## src/rtl/invol_arbiter_if.sv

```systemverilog
// Unit-side and host-side signals of the involuntary-response bus shared by invol_arbiter.
// The arbiter takes the master modport; units and the host framer take the slave view.
interface invol_arbiter_if #(
    parameter int NUNITS = 4
);
    logic [NUNITS-1:0]    invol_req;
    logic [NUNITS-1:0]    invol_grant;
    logic [32*NUNITS-1:0] unit_param_data;
    logic [NUNITS-1:0]    unit_param_write;
    logic [NUNITS-1:0]    unit_done;
    logic [31:0]          param_data;
    logic                 param_write;
    logic                 rsp_done;

    modport master (
        input  invol_req, unit_param_data, unit_param_write, unit_done,
        output invol_grant, param_data, param_write, rsp_done
    );

    modport slave (
        output invol_req, unit_param_data, unit_param_write, unit_done,
        input  invol_grant, param_data, param_write, rsp_done
    );
endinterface

```

## src/rtl/invol_arbiter.sv

```systemverilog
// Round-robin arbiter sharing the involuntary host-response path between NUNITS units.
// Define INVOL_ARB_FIXED_PRIO_EN for fixed priority selection (lowest index wins, no rr_ptr).
module invol_arbiter #(
    parameter int NUNITS  = 4,
    parameter int TIMEOUT = 4096
) (
    input  logic                 clk,
    input  logic                 rst,
    invol_arbiter_if.master      bus,
    input  logic                 cmd_busy,
    output logic                 hold_cmd,
    output logic                 timeout_err,
    output logic [3:0]           timeout_unit,
    input  logic                 clear_err
);
    localparam int IW = (NUNITS > 1) ? $clog2(NUNITS) : 1;
    localparam int CW = $clog2(TIMEOUT);

    typedef enum logic [1:0] {IDLE, GRANT, ACTIVE} state_t;

    state_t          state;
    logic [IW-1:0]   owner;
    logic [IW-1:0]   sel;
    logic [IW-1:0]   scan_base;
    logic            found;
    logic [CW-1:0]   cnt;
    logic [31:0]     own_data;
    logic            own_wr;
    logic            own_done;
    logic            abort;

`ifdef INVOL_ARB_FIXED_PRIO_EN
    assign scan_base = '0;
`else
    logic [IW-1:0]   rr_ptr;
    logic [IW-1:0]   next_ptr;

    assign scan_base = rr_ptr;
    assign next_ptr  = (int'(owner) == NUNITS - 1) ? '0 : owner + 1'b1;
`endif

    // First requester at or above scan_base, wrapping from NUNITS-1 back to 0.
    always_comb begin
        sel   = '0;
        found = 1'b0;
        for (int i = 0; i < NUNITS; i++) begin
            if (!found && bus.invol_req[IW'((int'(scan_base) + i) % NUNITS)]) begin
                sel   = IW'((int'(scan_base) + i) % NUNITS);
                found = 1'b1;
            end
        end
    end

    always_comb begin
        own_data = '0;
        own_wr   = 1'b0;
        own_done = 1'b0;
        for (int i = 0; i < NUNITS; i++) begin
            if (owner == IW'(i)) begin
                own_data = bus.unit_param_data[32*i +: 32];
                own_wr   = bus.unit_param_write[i];
                own_done = bus.unit_done[i];
            end
        end
    end

    // A done arriving on the last counted cycle still wins over the abort.
    assign abort = (state == ACTIVE) && !own_done && (cnt == CW'(1));

    always_ff @(posedge clk or posedge rst) begin
        if (rst) begin
            state           <= IDLE;
            owner           <= '0;
            cnt             <= '0;
            hold_cmd        <= 1'b0;
            timeout_err     <= 1'b0;
            timeout_unit    <= '0;
            bus.invol_grant <= '0;
            bus.param_data  <= '0;
            bus.param_write <= 1'b0;
            bus.rsp_done    <= 1'b0;
`ifndef INVOL_ARB_FIXED_PRIO_EN
            rr_ptr          <= '0;
`endif
        end else begin
            bus.invol_grant <= '0;
            bus.param_write <= 1'b0;
            bus.rsp_done    <= 1'b0;
            if (clear_err)
                timeout_err <= 1'b0;

            case (state)
                IDLE: begin
                    hold_cmd <= 1'b0;
                    if (!cmd_busy && found) begin
                        bus.invol_grant <= NUNITS'(1) << sel;
                        hold_cmd        <= 1'b1;
                        owner           <= sel;
                        state           <= GRANT;
                    end
                end
                GRANT, ACTIVE: begin
                    if (abort) begin
                        timeout_err  <= 1'b1;
                        timeout_unit <= 4'(owner);
                        hold_cmd     <= 1'b0;
                        state        <= IDLE;
`ifndef INVOL_ARB_FIXED_PRIO_EN
                        rr_ptr       <= next_ptr;
`endif
                    end else begin
                        bus.param_write <= own_wr;
                        if (own_wr)
                            bus.param_data <= own_data;
                        if (own_done) begin
                            bus.rsp_done <= 1'b1;
                            state        <= IDLE;
`ifndef INVOL_ARB_FIXED_PRIO_EN
                            rr_ptr       <= next_ptr;
`endif
                        end else if (state == GRANT) begin
                            cnt   <= CW'(TIMEOUT - 1);
                            state <= ACTIVE;
                        end else begin
                            cnt <= cnt - 1'b1;
                        end
                    end
                end
                default: state <= IDLE;
            endcase
        end
    end
endmodule

```

## src/flat_wrapper.sv

```systemverilog
// flat-port wrapper written by rule: the top's interface ports become plain ports
module invol_arbiter_flat 
#(
    parameter int NUNITS  = 4,
    parameter int TIMEOUT = 4096
)
  (clk, rst, cmd_busy, hold_cmd, timeout_err, timeout_unit, clear_err, bus_invol_req, bus_unit_param_data, bus_unit_param_write, bus_unit_done, bus_invol_grant, bus_param_data, bus_param_write, bus_rsp_done);
  invol_arbiter_if #(.NUNITS(NUNITS)) bus_i ();
  input  logic clk;
  input  logic rst;
  input  logic cmd_busy;
  output logic hold_cmd;
  output logic timeout_err;
  output logic [3:0] timeout_unit;
  input  logic clear_err;
  input wire logic [$bits(bus_i.invol_req)-1:0] bus_invol_req;
  input wire logic [$bits(bus_i.unit_param_data)-1:0] bus_unit_param_data;
  input wire logic [$bits(bus_i.unit_param_write)-1:0] bus_unit_param_write;
  input wire logic [$bits(bus_i.unit_done)-1:0] bus_unit_done;
  output wire logic [$bits(bus_i.invol_grant)-1:0] bus_invol_grant;
  output wire logic [$bits(bus_i.param_data)-1:0] bus_param_data;
  output wire logic [$bits(bus_i.param_write)-1:0] bus_param_write;
  output wire logic [$bits(bus_i.rsp_done)-1:0] bus_rsp_done;
  assign bus_i.invol_req = bus_invol_req;
  assign bus_i.unit_param_data = bus_unit_param_data;
  assign bus_i.unit_param_write = bus_unit_param_write;
  assign bus_i.unit_done = bus_unit_done;
  assign bus_invol_grant = bus_i.invol_grant;
  assign bus_param_data = bus_i.param_data;
  assign bus_param_write = bus_i.param_write;
  assign bus_rsp_done = bus_i.rsp_done;
  invol_arbiter #(.NUNITS(NUNITS), .TIMEOUT(TIMEOUT)) u_core (.clk(clk), .rst(rst), .bus(bus_i), .cmd_busy(cmd_busy), .hold_cmd(hold_cmd), .timeout_err(timeout_err), .timeout_unit(timeout_unit), .clear_err(clear_err));
endmodule
```

## config.mk

```make
export PLATFORM = ihp-sg13g2
export DESIGN_NAME = invol_arbiter_flat
export DESIGN_NICKNAME = d
export VERILOG_FILES = /design/src/rtl/invol_arbiter_if.sv /design/src/rtl/invol_arbiter.sv /design/src/flat_wrapper.sv
export SDC_FILE = /design/constraint.sdc
export NUM_CORES = 1
export LEC_CHECK = 0
export BUFFER_PORTS_ARGS = -buffer_cell sg13g2_buf_2
export CORE_ASPECT_RATIO = 1.2
export CORE_MARGIN = 22
export CORE_UTILIZATION = 44
export DETAILED_ROUTE_END_ITERATION = 8
export PLACE_DENSITY = 0.79
export SLEW_MARGIN = 15
export SYNTH_ARGS = -nofsm -noshare
export SYNTH_HDL_FRONTEND = slang
export SYNTH_SLANG_ARGS = --single-unit
```

## constraint.sdc

```tcl
create_clock -name clk -period 1.9 [get_ports clk]
set_clock_uncertainty 0.1 [all_clocks]
set_input_delay 0.57 -clock clk [delete_from_list [all_inputs] [get_ports clk]]
set_output_delay 0.57 -clock clk [all_outputs]
set_load 0.1 [all_outputs]
```

# Yosys cells after proc, flatten, opt, wreduce, memory -nomap -nowiden
# Index checks and enable logic that the tools add are counted.
# totals
mem_bits_rw,0
input_bits,144
romBits,0
regBits,60
memories,0
out_inout_bits,44
latch_bits,0
# op_classes
n_eq_ne,10
div,0
n_reduce_logical,23
n_addsub,5
order_cmp,4
bitwise,2
muxes,54
mul,0
shift,1
# op_table
op,count
$mux W32,4
$mux W1,30
$mux W2,11
$lt A2 B4 Y1 const B,4
$eq A12 B1 Y1 const B,1
$mux W12,1
$sub A12 B1 Y12 const B,1
$reduce_and A2 Y1,5
$bmux W1 S2,4
$mux W4,2
$eq A2 B1 Y1 const B,3
$eq A2 B2 Y1 const B,3
$logic_and A1 B1 Y1,6
$reduce_and A3 Y1,2
$logic_not A1 Y1,5
$add A2 B1 Y2 const B,2
$add A2 B2 Y2 const B,2
$logic_not A2 Y1,2
$ne A2 B1 Y1 const B,2
$ne A4 B1 Y1 const B,1
$pmux W2 S2,1
$reduce_bool A2 Y1,2
$shl A1 B2 Y4 const A,1
$not A1 Y1,2
2 further kinds,2

# Depth between registers and ports, before layout
# Gate-level depths: netlist of the first run.
# logic_depth
depth_word,16
mapped_depth,7
ltp_nobuf,5

# Least setup slack after synthesis of the first run
# OpenSTA, ideal clock, no wires.
# synth_path
path_type,in2reg
start,in bus_unit_done[2]
end,reg u_core.bus.param_data[0] (netlist name)
slack_ns,0.269
t_arrival_ns,1.410
n_path_buf,1
setup_ns,0.120
cell_stages,6
required_ns,1.680
path_cell_list,mux2_2 mux2_2 nor3_2 nor2_2 buf_8 mux2_1
# synth_between
elab_chain_cells,7
# synth_rtl
element,line_no,source
from (decl),flat_wrapper.sv:19,input wire logic [$bits(bus_i.unit_done)-1:0] bus_unit_done;
$mux W1 (2 in a row),invol_arbiter.sv:59,if (owner == IW'(i)) begin
$logic_not A1 Y1,invol_arbiter.sv:68,assign abort = (state == ACTIVE) && !own_done && (cnt == CW'(1));
$logic_and A1 B1 Y1 (2 in a row),invol_arbiter.sv:68,
$not A1 Y1 (no source line),n/a,
$reduce_and A3 Y1 (no source line),n/a,
# No other way between the ends.
# A chain may end at the register's enable or synchronous reset.

# Worst setup path in the final report of the first run
# layout_path
start,reg u_core.owner[0]
end,reg u_core.cnt[4]
# layout_between
elab_chain_cells,10
elab_cells_between_ends,14
cone_classes,3 x eq/ne; 4 x mux; 2 x bitwise; 5 x reduce/logical
# layout_rtl
element,line_no,source
from (decl),invol_arbiter.sv:22,logic [IW-1:0] owner;
from (signal assigned),invol_arbiter.sv:98,owner <= sel;
$logic_not A2 Y1,invol_arbiter.sv:59,
$mux W1 (3 in a row),invol_arbiter.sv:59,
$mux W1 (*),invol_arbiter.sv:59,
$logic_not A1 Y1,invol_arbiter.sv:68,
$logic_and A1 B1 Y1 (2 in a row),invol_arbiter.sv:68,
$not A1 Y1 (no source line),n/a,
$reduce_and A3 Y1 (no source line) (*),n/a,
to (signal assigned),invol_arbiter.sv:122,cnt <= CW'(TIMEOUT - 1);
to (signal assigned),invol_arbiter.sv:125,cnt <= cnt - 1'b1;
to (decl),invol_arbiter.sv:26,logic [CW-1:0] cnt;
# Every way passes the cells marked *; elsewhere a longest branch is shown, timed or not.

==> key figures, run 1 <==
Run status
  • Status: finished with violations
  • Failing checks: fanout limit

Power and ir drop
  • Leakage power: a little over 400 nW
  • Pwr Total: 7.27 mW
  • NetSw: 2.80 mW
  • Combinational cell fraction of total power: 0.494
  • Sw frac: 0.385
  • PwrDens: between 800 and 900 nW/um^2
  • Clk pwr share: 0.137
  • Worst vdd ir: ~11 mV
  • Reg power frac: 0.369
  • P_int: 4.47 mW

Setup path
  • Required time of the worst setup path: 2000 ps
  • Slowest library cell on the worst path: dfrbpq_1
  • CP top delay family: multiplexers
  • CP cell instances: mux2_2 -> mux2_2 -> a221oi_1 -> buf_1 -> o21ai_1 -> a21oi_1
  • CP Launch Type: flop
  • CP Class: reg2reg
  • Worst Path Buf+Inv: 1
  • Crit path DAT: around 1700 ps
  • CP peak stage delay: between 300 and 400 ps
  • Most frequent CP cell: mux2_2
  • Max Fanout on Critical Path: 7
  • Critical Path End Type: flop

STA
  • Min Tclk post-route: 1580 ps
  • Setup TNS: 0 ps
  • Worst-Margin Slew: 364 ps
  • Final worst slack: 322 ps
  • Max Clk Rate: 0.634 GHz
  • Max-fanout violation count: 1
  • RSZ-0062 raised after global routing: no
  • Fin. Hold Viols: 0
  • # setup viols final: 0
  • Worst rel slew slack: 0.855
  • Max-slew violation count: 0
  • Tcrit/Tclk final: 0.830

Global route
  • Largest net degree at the start of global routing: 17
  • Gr usage total: 0.0855
  • Vias in the first global route: 3,205
  • Initial antenna violation count: 0
  • Grt total ovfl: 0
  • First-pass GRT wire length: 24,600 um

Layout
  • Fraction of final layout cells sized beyond drive strength 1: 0.445
  • Total Nets Final: 632
  • FF+latch area: 2940 sq um
  • Non-filler cells, final: 490
  • Cell area after layout: 8430 sq um
  • Most common cell after layout, fill and taps aside: buf_2
  • Area growth, synth to finish: 33.3%
  • Commonest non-fill, non-tap cells in the layout: 189 x buf_2, 60 x dfrbpq_1, 37 x mux2_1
  • Antenna Diode Count: 0
  • Area of the multi-input gates: 3070 sq um
  • Filler instances: 699

Route
  • Routed vias: 2,970
  • Final wirelength: 16,900 um
  • Routed length per instance: 34.5 um
  • 1st-iter DRT viols: between 100 and 150
  • Drt drc: 0
  • Routed vias/inst: 6.06
  • Detailed Routing Iterations Pass 1: 4
  • Final ANT Viol Nets: 0

Place
  • PortBufs: roughly 190
  • Placed Instance Area: 8010 sq um
  • Dpl hpwl: 14,400 um
  • Placed cells: 469
  • Placer Congestion: between 0.6 and 0.7
  • Place WS: 143 ps

Yosys
  • Cell variety after synth: 36
  • Post-synthesis average cell area: 23.7 sq um
  • Mapped Cells: 267
  • Top cell type's share of synthesized area: 0.465
  • Synth area leader: dfrbpq_1
  • FF+latch count, synth: 60
  • Syn. warnings: 1
  • Synth top area cells: dfrbpq_1 46%, mux4_1 20%, mux2_1 11%
  • Main synth FF type: dfrbpq_1
  • Sequential-to-total area share from yosys stat: 0.465
  • Post-Syn Area: 6320 sq um

Clocking
  • CTS tree: built
  • Clk slew on worst S/H paths: 30 ps
  • CTS Hold Bufs: 0
  • Root Driver: buf_4
  • CTS Buf Count: 17
  • CTS Sinks: 60
  • Post-CTS Setup Bufs: 0
  • Longest Clk Path Bufs: 2
  • H-tree depth: 4
  • CTS resizes: 0
  • Worst skew pair latency: 330 ps

Floorplanning
  • Well Taps: 0
  • Row cnt: 34
  • Core area: 14,000 sq um
  • Starting Density: 0.451
  • Die ar.: 26,900 sq um
  • Die height: 175 um
  • DIE WIDTH: 153 um
  • I/O pin cnt: 188

Flow run
  • Max cap viols: 0

Min path
  • Worst min path class: reg2reg
synthesized netlist by cell type (6+ instances only):
cell type  instances
mux4_1            33
buf_1              8
a21oi_1           11
nor3_1             7
mux2_1            37
nor2_1            16
dfrbpq_1          60
inv_1             11
o21ai_1           10
nor2b_1           10
nand2b_1           6
stage by stage:
stage	hold WS [ps]	util
after detailed placement	196	0.572
after CTS	206	0.602
after global routing	225	0.602
final	206	0.602
after floorplan	186	-
after global placement	187	0.572
flip-flops by register name, summed over array words and instances, names as in the netlist:
signal / cells
u_core.bus.param_data: 32
u_core.cnt: 12
u_core.bus.invol_grant: 4
u_core.owner: 2
u_core.rr_ptr: 2
u_core.state: 2
u_core.timeout_unit: 2
u_core.bus.param_write: 1
u_core.bus.rsp_done: 1
u_core.hold_cmd: 1
u_core.timeout_err: 1
power groups by stage:
stage / logic (mW) / registers, mW / clock network [mW]
after floorplan: 1.70 / 3.92 / 0
after global placement: 3.55 / 2.69 / 0
after detailed placement: 3.61 / 2.70 / 0
after CTS: 3.60 / 2.69 / 1.01
after global routing: 3.75 / 2.73 / 1.06
final: 3.59 / 2.68 / 0.998
cell families after synthesis:
family                    synth area share
buffers and inverters               0.0476
DFF                                  0.465
other                              0.00115
muxes                                0.311
and+or+nand+nor                      0.109
AOI/OAI and AO/OA                   0.0591
xor gates and xnor gates           0.00689
worst register-to-register path, stage by stage, from the launching register on:
cell	delay, ps
dfrbpq_1	320
mux2_2	240
mux2_2	170
a221oi_1	230
buf_1	220
o21ai_1	80
a21oi_1	90
metal layers:
layer   wire (um)  track usage  vias up
Metal5          0            0        -
Metal4        396      0.00530        0
Metal3       7220        0.128       55
Metal2       9300        0.221     1375
Metal1          -            -     1540
area by class of cell:
class / instances / area share
clock inverter: 4 / 0.00258
sequential: 60 / 0.349
clock buffer: 17 / 0.0465
tie: 2 / 0.00172
inverter: 11 / 0.00732
timing repair buffer: 217 / 0.228
multi-input combinational: 179 / 0.365
worst paths after layout:
path | from | endpoint | slack [ps] | depth (start not counted)
worst max-delay path | u_core.owner[0] | u_core.cnt[4] | 320 | 6
worst min-delay path | u_core.timeout_err | u_core.timeout_err | 210 | 2
worst max register to register | u_core.owner[0] | u_core.cnt[4] | 320 | 6
worst min register to register | u_core.timeout_err | u_core.timeout_err | 210 | 2
max in group asynchronous | rst | u_core.bus.param_data[25] | 850 | 4
min in group asynchronous | rst | u_core.cnt[8] | 420 | 2
(Power assumes the default switching activity.)
==> inputs of run 2 (changes only) <==
--- a/config.mk
+++ b/config.mk
@@ -8,9 +8,9 @@
 export BUFFER_PORTS_ARGS = -buffer_cell sg13g2_buf_2
 export CORE_ASPECT_RATIO = 1.2
 export CORE_MARGIN = 22
-export CORE_UTILIZATION = 44
+export CORE_UTILIZATION = 48
 export DETAILED_ROUTE_END_ITERATION = 8
-export PLACE_DENSITY = 0.79
+export PLACE_DENSITY = 0.82
 export SLEW_MARGIN = 15
 export SYNTH_ARGS = -nofsm -noshare
 export SYNTH_HDL_FRONTEND = slang
==> constraint.sdc (replaced) <==
create_clock -name clk -period 1.6 [get_ports clk]
set_clock_uncertainty 0.1 [all_clocks]
set_input_delay 0.48 -clock clk [delete_from_list [all_inputs] [get_ports clk]]
set_output_delay 0.48 -clock clk [all_outputs]
set_load 0.1 [all_outputs]
==> key figures, run 2 (synthesis gave the netlist of run 1 again) <==
Run status
  • Status: finished with violations
  • Failing checks: fanout limit

Layout
  • Area growth, synth to finish: 35.0%
  • Non-filler cells, final: 499
  • Commonest non-fill, non-tap cells in the layout: 195 x buf_2, 60 x dfrbpq_1, 37 x mux2_1
  • Fraction of final layout cells sized beyond drive strength 1: 0.453
  • Total Nets Final: approximately 640
  • Largest reg by FF count: u_core.bus.param_data
  • Most common cell after layout, fill and taps aside: buf_2
  • Antenna Diode Count: 0
  • Fin util: 0.654
  • Max reg flops: 32
  • Top Registers: u_core.bus.param_data: 32 flops, u_core.cnt: 12 flops, u_core.bus.invol_grant: 4 flops

Route
  • Routed vias: 2,932
  • Routed length per instance: 32.2 um
  • 1st-iter DRT viols: 149
  • Drt drc: 0
  • Final ANT Viol Nets: 0
  • Routed vias/inst: 5.88
  • Metal2 Wirelength: 8280 um
  • Metal4 wire length: 281 um
  • Metal3 Wirelength: approximately 7500 um
  • Detailed Routing Iterations Pass 1: 4
  • Final wirelength: approximately 16,000 um

Setup path
  • Max Fanout on Critical Path: 6
  • CP Launch Type: flop
  • CP Class: reg2reg
  • Crit path DAT: 1610 ps
  • Critical Path End Type: flop
  • Required time of the worst setup path: between 1500 and 2000 ps

STA
  • Tcrit/Tclk final: 0.938
  • Min Tclk post-route: 1500 ps
  • Max-slew violation count: 0
  • Worst-Margin Slew: 288 ps
  • # setup viols final: 0
  • Worst rel slew slack: 0.885
  • Final worst slack: 98.9 ps
  • Setup TNS: 0 ps
  • RSZ-0062 raised after global routing: no
  • Max Clk Rate: about 0.67 GHz
  • Fin. Hold Viols: 0
  • Max-fanout violation count: 1

Power and ir drop
  • Pwr Total: 8.67 mW
  • Worst vdd ir: 12.0 mV
  • Leakage power: roughly 350 nW
  • PwrDens: 1020 nW/um^2

Place
  • Place WS: -32.1 ps
  • Dpl hpwl: 13,800 um
  • Placer Congestion: 0.662
  • PortBufs: between 150 and 200
  • Placed cells: 478

Global route
  • Initial antenna violation count: 0
  • First-pass GRT wire length: roughly 24,000 um
  • Grt total ovfl: 0
  • Gr usage total: 0.0885
  • Vias in the first global route: roughly 3,200
  • Largest net degree at the start of global routing: 17

Clocking
  • H-tree depth: 4
  • CTS tree: built
  • Clk slew on worst S/H paths: 30 ps
  • CTS Buf Count: 17
  • Root Driver: buf_4
  • CTS Sinks: 60
  • Worst skew pair latency: 330 ps
  • Longest Clk Path Bufs: 2

Floorplanning
  • DIE WIDTH: 149 um
  • Die ar.: between 20,000 and 30,000 sq um
  • Starting Density: 0.484
  • Core area: 13,100 sq um
  • Row cnt: 33
  • I/O pin cnt: 188
  • Die height: 170 um
  • Well Taps: 0

Min path
  • Worst min path class: reg2reg

Flow run
  • Max cap viols: 0
## run 2: cell types whose count changed in the layout (fill, tap and decap cells not counted)
cell and change:
buf_1 +1, buf_8 +2, buf_2 +6
## run 2: power by group
group	switching, mW	total (mW)	internal (mW)
Clock	0.407	1.17	0.758
Combinational	2.60	4.34	1.73
Sequential	0.285	3.16	2.88
Total	3.30	8.67	5.37
## run 2: critical path: stages, from the launching register on
cell and delay, ps:
dfrbpq_1 220, nor4_2 280, and4_1 280, a21oi_2 130
a21oi_1 170, mux2_1 200
## run 2: cell type report
class                           instances  area, sq um
Clock buffer                           17          392
Sequential cell                        60         2940
Multi-Input combinational cell        179         3070
Inverter                               11         61.7
Clock inverter                          4         21.8
Fill cell                             616         4520
Timing Repair Buffer                  226         2030
Tie cell                                2         14.5
## run 2: per-stage QoR
stage | hold WS (ps) | cell area (sq um)
floorplan | 186 | 6330
global placement | 207 | 8110
detailed placement | 202 | 8120
CTS | 211 | 8530
global route | 224 | 8540
finish | 201 | 8540
## run 2: worst paths after layout
check / from / endpoint / slack [ps] / cells after the start
setup / recovery: u_core.cnt[4] / u_core.rr_ptr[0] / 100 / 5
hold / removal: u_core.timeout_err / u_core.timeout_err / 200 / 2
setup reg to reg: u_core.cnt[4] / u_core.rr_ptr[0] / 100 / 5
hold reg to reg: u_core.timeout_err / u_core.timeout_err / 200 / 2
max in group asynchronous: rst / u_core.bus.invol_grant[3] / 700 / 4
min in group asynchronous: rst / u_core.cnt[7] / 330 / 2
## run 2: metal layers
layer,share of wire,up-vias,track usage
Metal3,0.47,44,0.144
Metal2,0.52,1328,0.218
Metal5,0,-,0
Metal1,-,1560,-
Metal4,0.017,0,0.000369
## run 2: what timing repair did
item                                    in CTS  in global routing
hold endpoints to repair                     0                  0
resized for setup                            0                  1
endpoints found under the setup margin       0                 18
setup buffers                                0                  0
hold buffers                                 0                  0
==> inputs of run 3 (changes only) <==
--- a/config.mk
+++ b/config.mk
@@ -5,6 +5,7 @@
 export SDC_FILE = /design/constraint.sdc
 export NUM_CORES = 1
 export LEC_CHECK = 0
+export ABC_AREA = 1
 export BUFFER_PORTS_ARGS = -buffer_cell sg13g2_buf_2
 export CORE_ASPECT_RATIO = 1.2
 export CORE_MARGIN = 22
==> key figures, run 3 <==
Floorplanning
  • I/O pin cnt: ~190
  • DIE WIDTH: 148 um
  • Die height: 169 um
  • Well Taps: 0
  • Die ar.: 25,100 sq um
  • Starting Density: 0.499
  • Core area: 12,600 sq um
  • Row cnt: 32

Yosys
  • Syn. warnings: 1
  • Synth area leader: dfrbpq_1
  • FF+latch count, synth: 60
  • Compound-Gate Fraction of Synth Area: 0.150
  • Cell variety after synth: 27
  • Post-synth top cells: 183 x nand2_1, 70 x a22oi_1, 60 x dfrbpq_1
  • Sequential-to-total area share from yosys stat: 0.468
  • Main synth FF type: dfrbpq_1
  • Mapped Cells: about 460
  • Mux cell area share after synthesis: 0.00289
  • Top cell type's share of synthesized area: 0.468
  • XOR/XNOR Fraction of Synth Area: 0.0185
  • Largest family of logic cells by synthesized area: simple AND/OR/NAND/NOR gates
  • Synth top area cells: dfrbpq_1 47%, nand2_1 21%, a22oi_1 12%
  • Simple-gate share of the synthesized area: 0.293
  • Most common cell in the netlist: nand2_1
  • Post-Syn Area: about 6300 sq um
  • Post-synthesis average cell area: 13.6 sq um

Setup path
  • CP Launch Type: flop
  • Required time of the worst setup path: ~1700 ps
  • Worst R2R End: u_core.bus.param_data[26]
  • FF-to-FF path depth: 13
  • Crit path DAT: around 1600 ps
  • Max Fanout on Critical Path: 8
  • Critical Path End Type: flop
  • Slowest library cell on the worst path: dfrbpq_1
  • CP Class: reg2reg
  • CP cell instances: inv_2 -> nor2_2 -> nand2_1 -> o21ai_1 -> nor2_2 -> nand2_2 -> nand3_1 -> buf_8 -> inv_4 -> buf_2 -> buf_2 -> nand2_1 -> nand2_1
  • R2R Setup Slk: 150 ps
  • Most frequent CP cell: nand2_1
  • Reg-to-Reg Start: u_core.owner[0]
  • CP peak stage delay: between 200 and 300 ps

Layout
  • Area growth, synth to finish: 38.0%
  • Top Registers: u_core.bus.param_data: 32 flops, u_core.cnt: 12 flops, u_core.bus.invol_grant: 4 flops
  • Fraction of final layout cells sized beyond drive strength 1: 0.314
  • FF+latch area: 2940 sq um
  • Commonest non-fill, non-tap cells in the layout: 198 x buf_2, 183 x nand2_1, 70 x a22oi_1
  • Antenna Diode Count: 0
  • Largest reg by FF count: u_core.bus.param_data
  • Total Nets Final: 852
  • Max reg flops: 32
  • Area of the multi-input gates: 2920 sq um
  • Filler instances: 681
  • Most common cell after layout, fill and taps aside: buf_2

Min path
  • Hold endpoint: u_core.timeout_err
  • Hold path cells: 2
  • HP Start: clear_err
  • Worst min path class: in2reg

Route
  • Routed vias/inst: 5.74
  • Drt drc: 0
  • Final wirelength: 18,400 um
  • Detailed Routing Iterations Pass 1: 4
  • 1st-iter DRT viols: 233
  • Routed vias: 4,077
  • Routed length per instance: 25.9 um
  • Final ANT Viol Nets: 0

Clocking
  • Clk slew on worst S/H paths: roughly 30 ps
  • CTS Sinks: 60
  • CTS tree: built
  • Longest Clk Path Bufs: 2
  • Worst skew pair latency: roughly 340 ps
  • H-tree depth: 4
  • Root Driver: buf_4
  • CTS Buf Count: 17

Power and ir drop
  • Worst vdd ir: 14.6 mV
  • Leakage power: 293 nW
  • PwrDens: 944 nW/um^2
  • Pwr Total: 8.18 mW

STA
  • Max Clk Rate: 0.688 GHz
  • Worst rel slew slack: 0.908
  • RSZ-0062 raised after global routing: no
  • Tcrit/Tclk final: 0.909
  • # setup viols final: 0
  • Final worst slack: between 100 and 150 ps
  • Min Tclk post-route: around 1500 ps
  • Max-slew violation count: 0
  • Fin. Hold Viols: 0
  • Max-fanout violation count: 1
  • Worst-Margin Slew: between 200 and 250 ps

Place
  • PortBufs: 185
  • Place WS: -40.3 ps
  • Dpl hpwl: 15,500 um
  • Placer Congestion: a little over 0.6

Global route
  • Largest net degree at the start of global routing: 17
  • First-pass GRT wire length: between 20,000 and 30,000 um
  • Vias in the first global route: roughly 3,900
  • Grt total ovfl: 0
  • Gr usage total: 0.0995
  • Initial antenna violation count: 0

Run status
  • Status: finished with violations
  • Failing checks: fanout limit

Flow run
  • Max cap viols: 0
[run 3: cell count changes in the layout (fill, tap and decap cells not counted), moves of 13 or more]
cell,previous run,this run
inv_1,14,37
mux4_1,33,0
a22oi_1,4,70
nand2_1,5,183
buf_1,28,49
nor2_1,16,29
mux2_1,37,1
[run 3: critical path: cells and delay by family (launching register included)]
kind                   cells  cell delay [ps]
AND/OR/NAND/NOR            7              490
buffers and inverters      5              450
flip-flops                 1              250
AO/OA/AOI/OAI              1               60
[run 3: power breakdown]
| part | switching (mW) | internal, mW |
|---|---|---|
| registers | 0.241 | 2.83 |
| clock network | 0.420 | 0.760 |
| logic | 2.82 | 1.11 |
| total | 3.48 | 4.70 |
[run 3: worst max path at each step]
stage | from | endpoint | slack (ps) | cells past startpoint
after floorplan | bus_unit_done[2] | u_core.bus.param_data[0] | 230 | 9
after global placement | bus_unit_done[2] | u_core.cnt[5] | 120 | 9
after detailed placement | bus_unit_done[2] | u_core.bus.param_data[28] | -40 | 12
after CTS | u_core.owner[1] | u_core.bus.param_data[26] | 40 | 12
after global routing | u_core.owner[0] | u_core.bus.param_data[26] | 3 | 13
final | u_core.owner[0] | u_core.bus.param_data[26] | 150 | 13
[run 3: area by class of cell]
cell class,count,area share
flip-flops and latches,60,0.339
inverters,36,0.0236
tie cells,2,0.00167
clock inverters,4,0.00251
clock buffers,17,0.0452
multi-input cells,343,0.337
repair buffers,248,0.251
[run 3: stage by stage]
stage / area [sq um] / instances / hold slack, ps / utilization / setup TNS (ps)
finish: 8670 / 710 / 187 / 0.688 / 0
global route: 8670 / 710 / 175 / 0.688 / 0
CTS: 8610 / 703 / 176 / 0.684 / 0
detailed placement: 8200 / 682 / 183 / 0.651 / -390
global placement: 8170 / 678 / 181 / 0.648 / 0
floorplan: 6300 / 464 / 179 / - / 0
[run 3: timing repair]
item                                    4_1_cts  5_1_grt
setup buffers                                 0        7
gates resized for setup                       0        4
endpoints found under the setup margin        0       23
hold buffers                                  0        0
[run 3: logic make-up after synthesis]
group,count (synthesis)
AO/OA/AOI/OAI,90
XOR/XNOR,8
buffers and inverters,59
flip-flops,60
multiplexers,1
other,1
AND/OR/NAND/NOR,244
[run 3: routing by layer]
metal | GRT usage | wire (um) | part of all wire
Metal4 | 0.00110 | 915 | 0.050
Metal2 | 0.271 | 10100 | 0.55
Metal5 | 0 | 27 | 0.0015
Metal3 | 0.142 | 7360 | 0.40
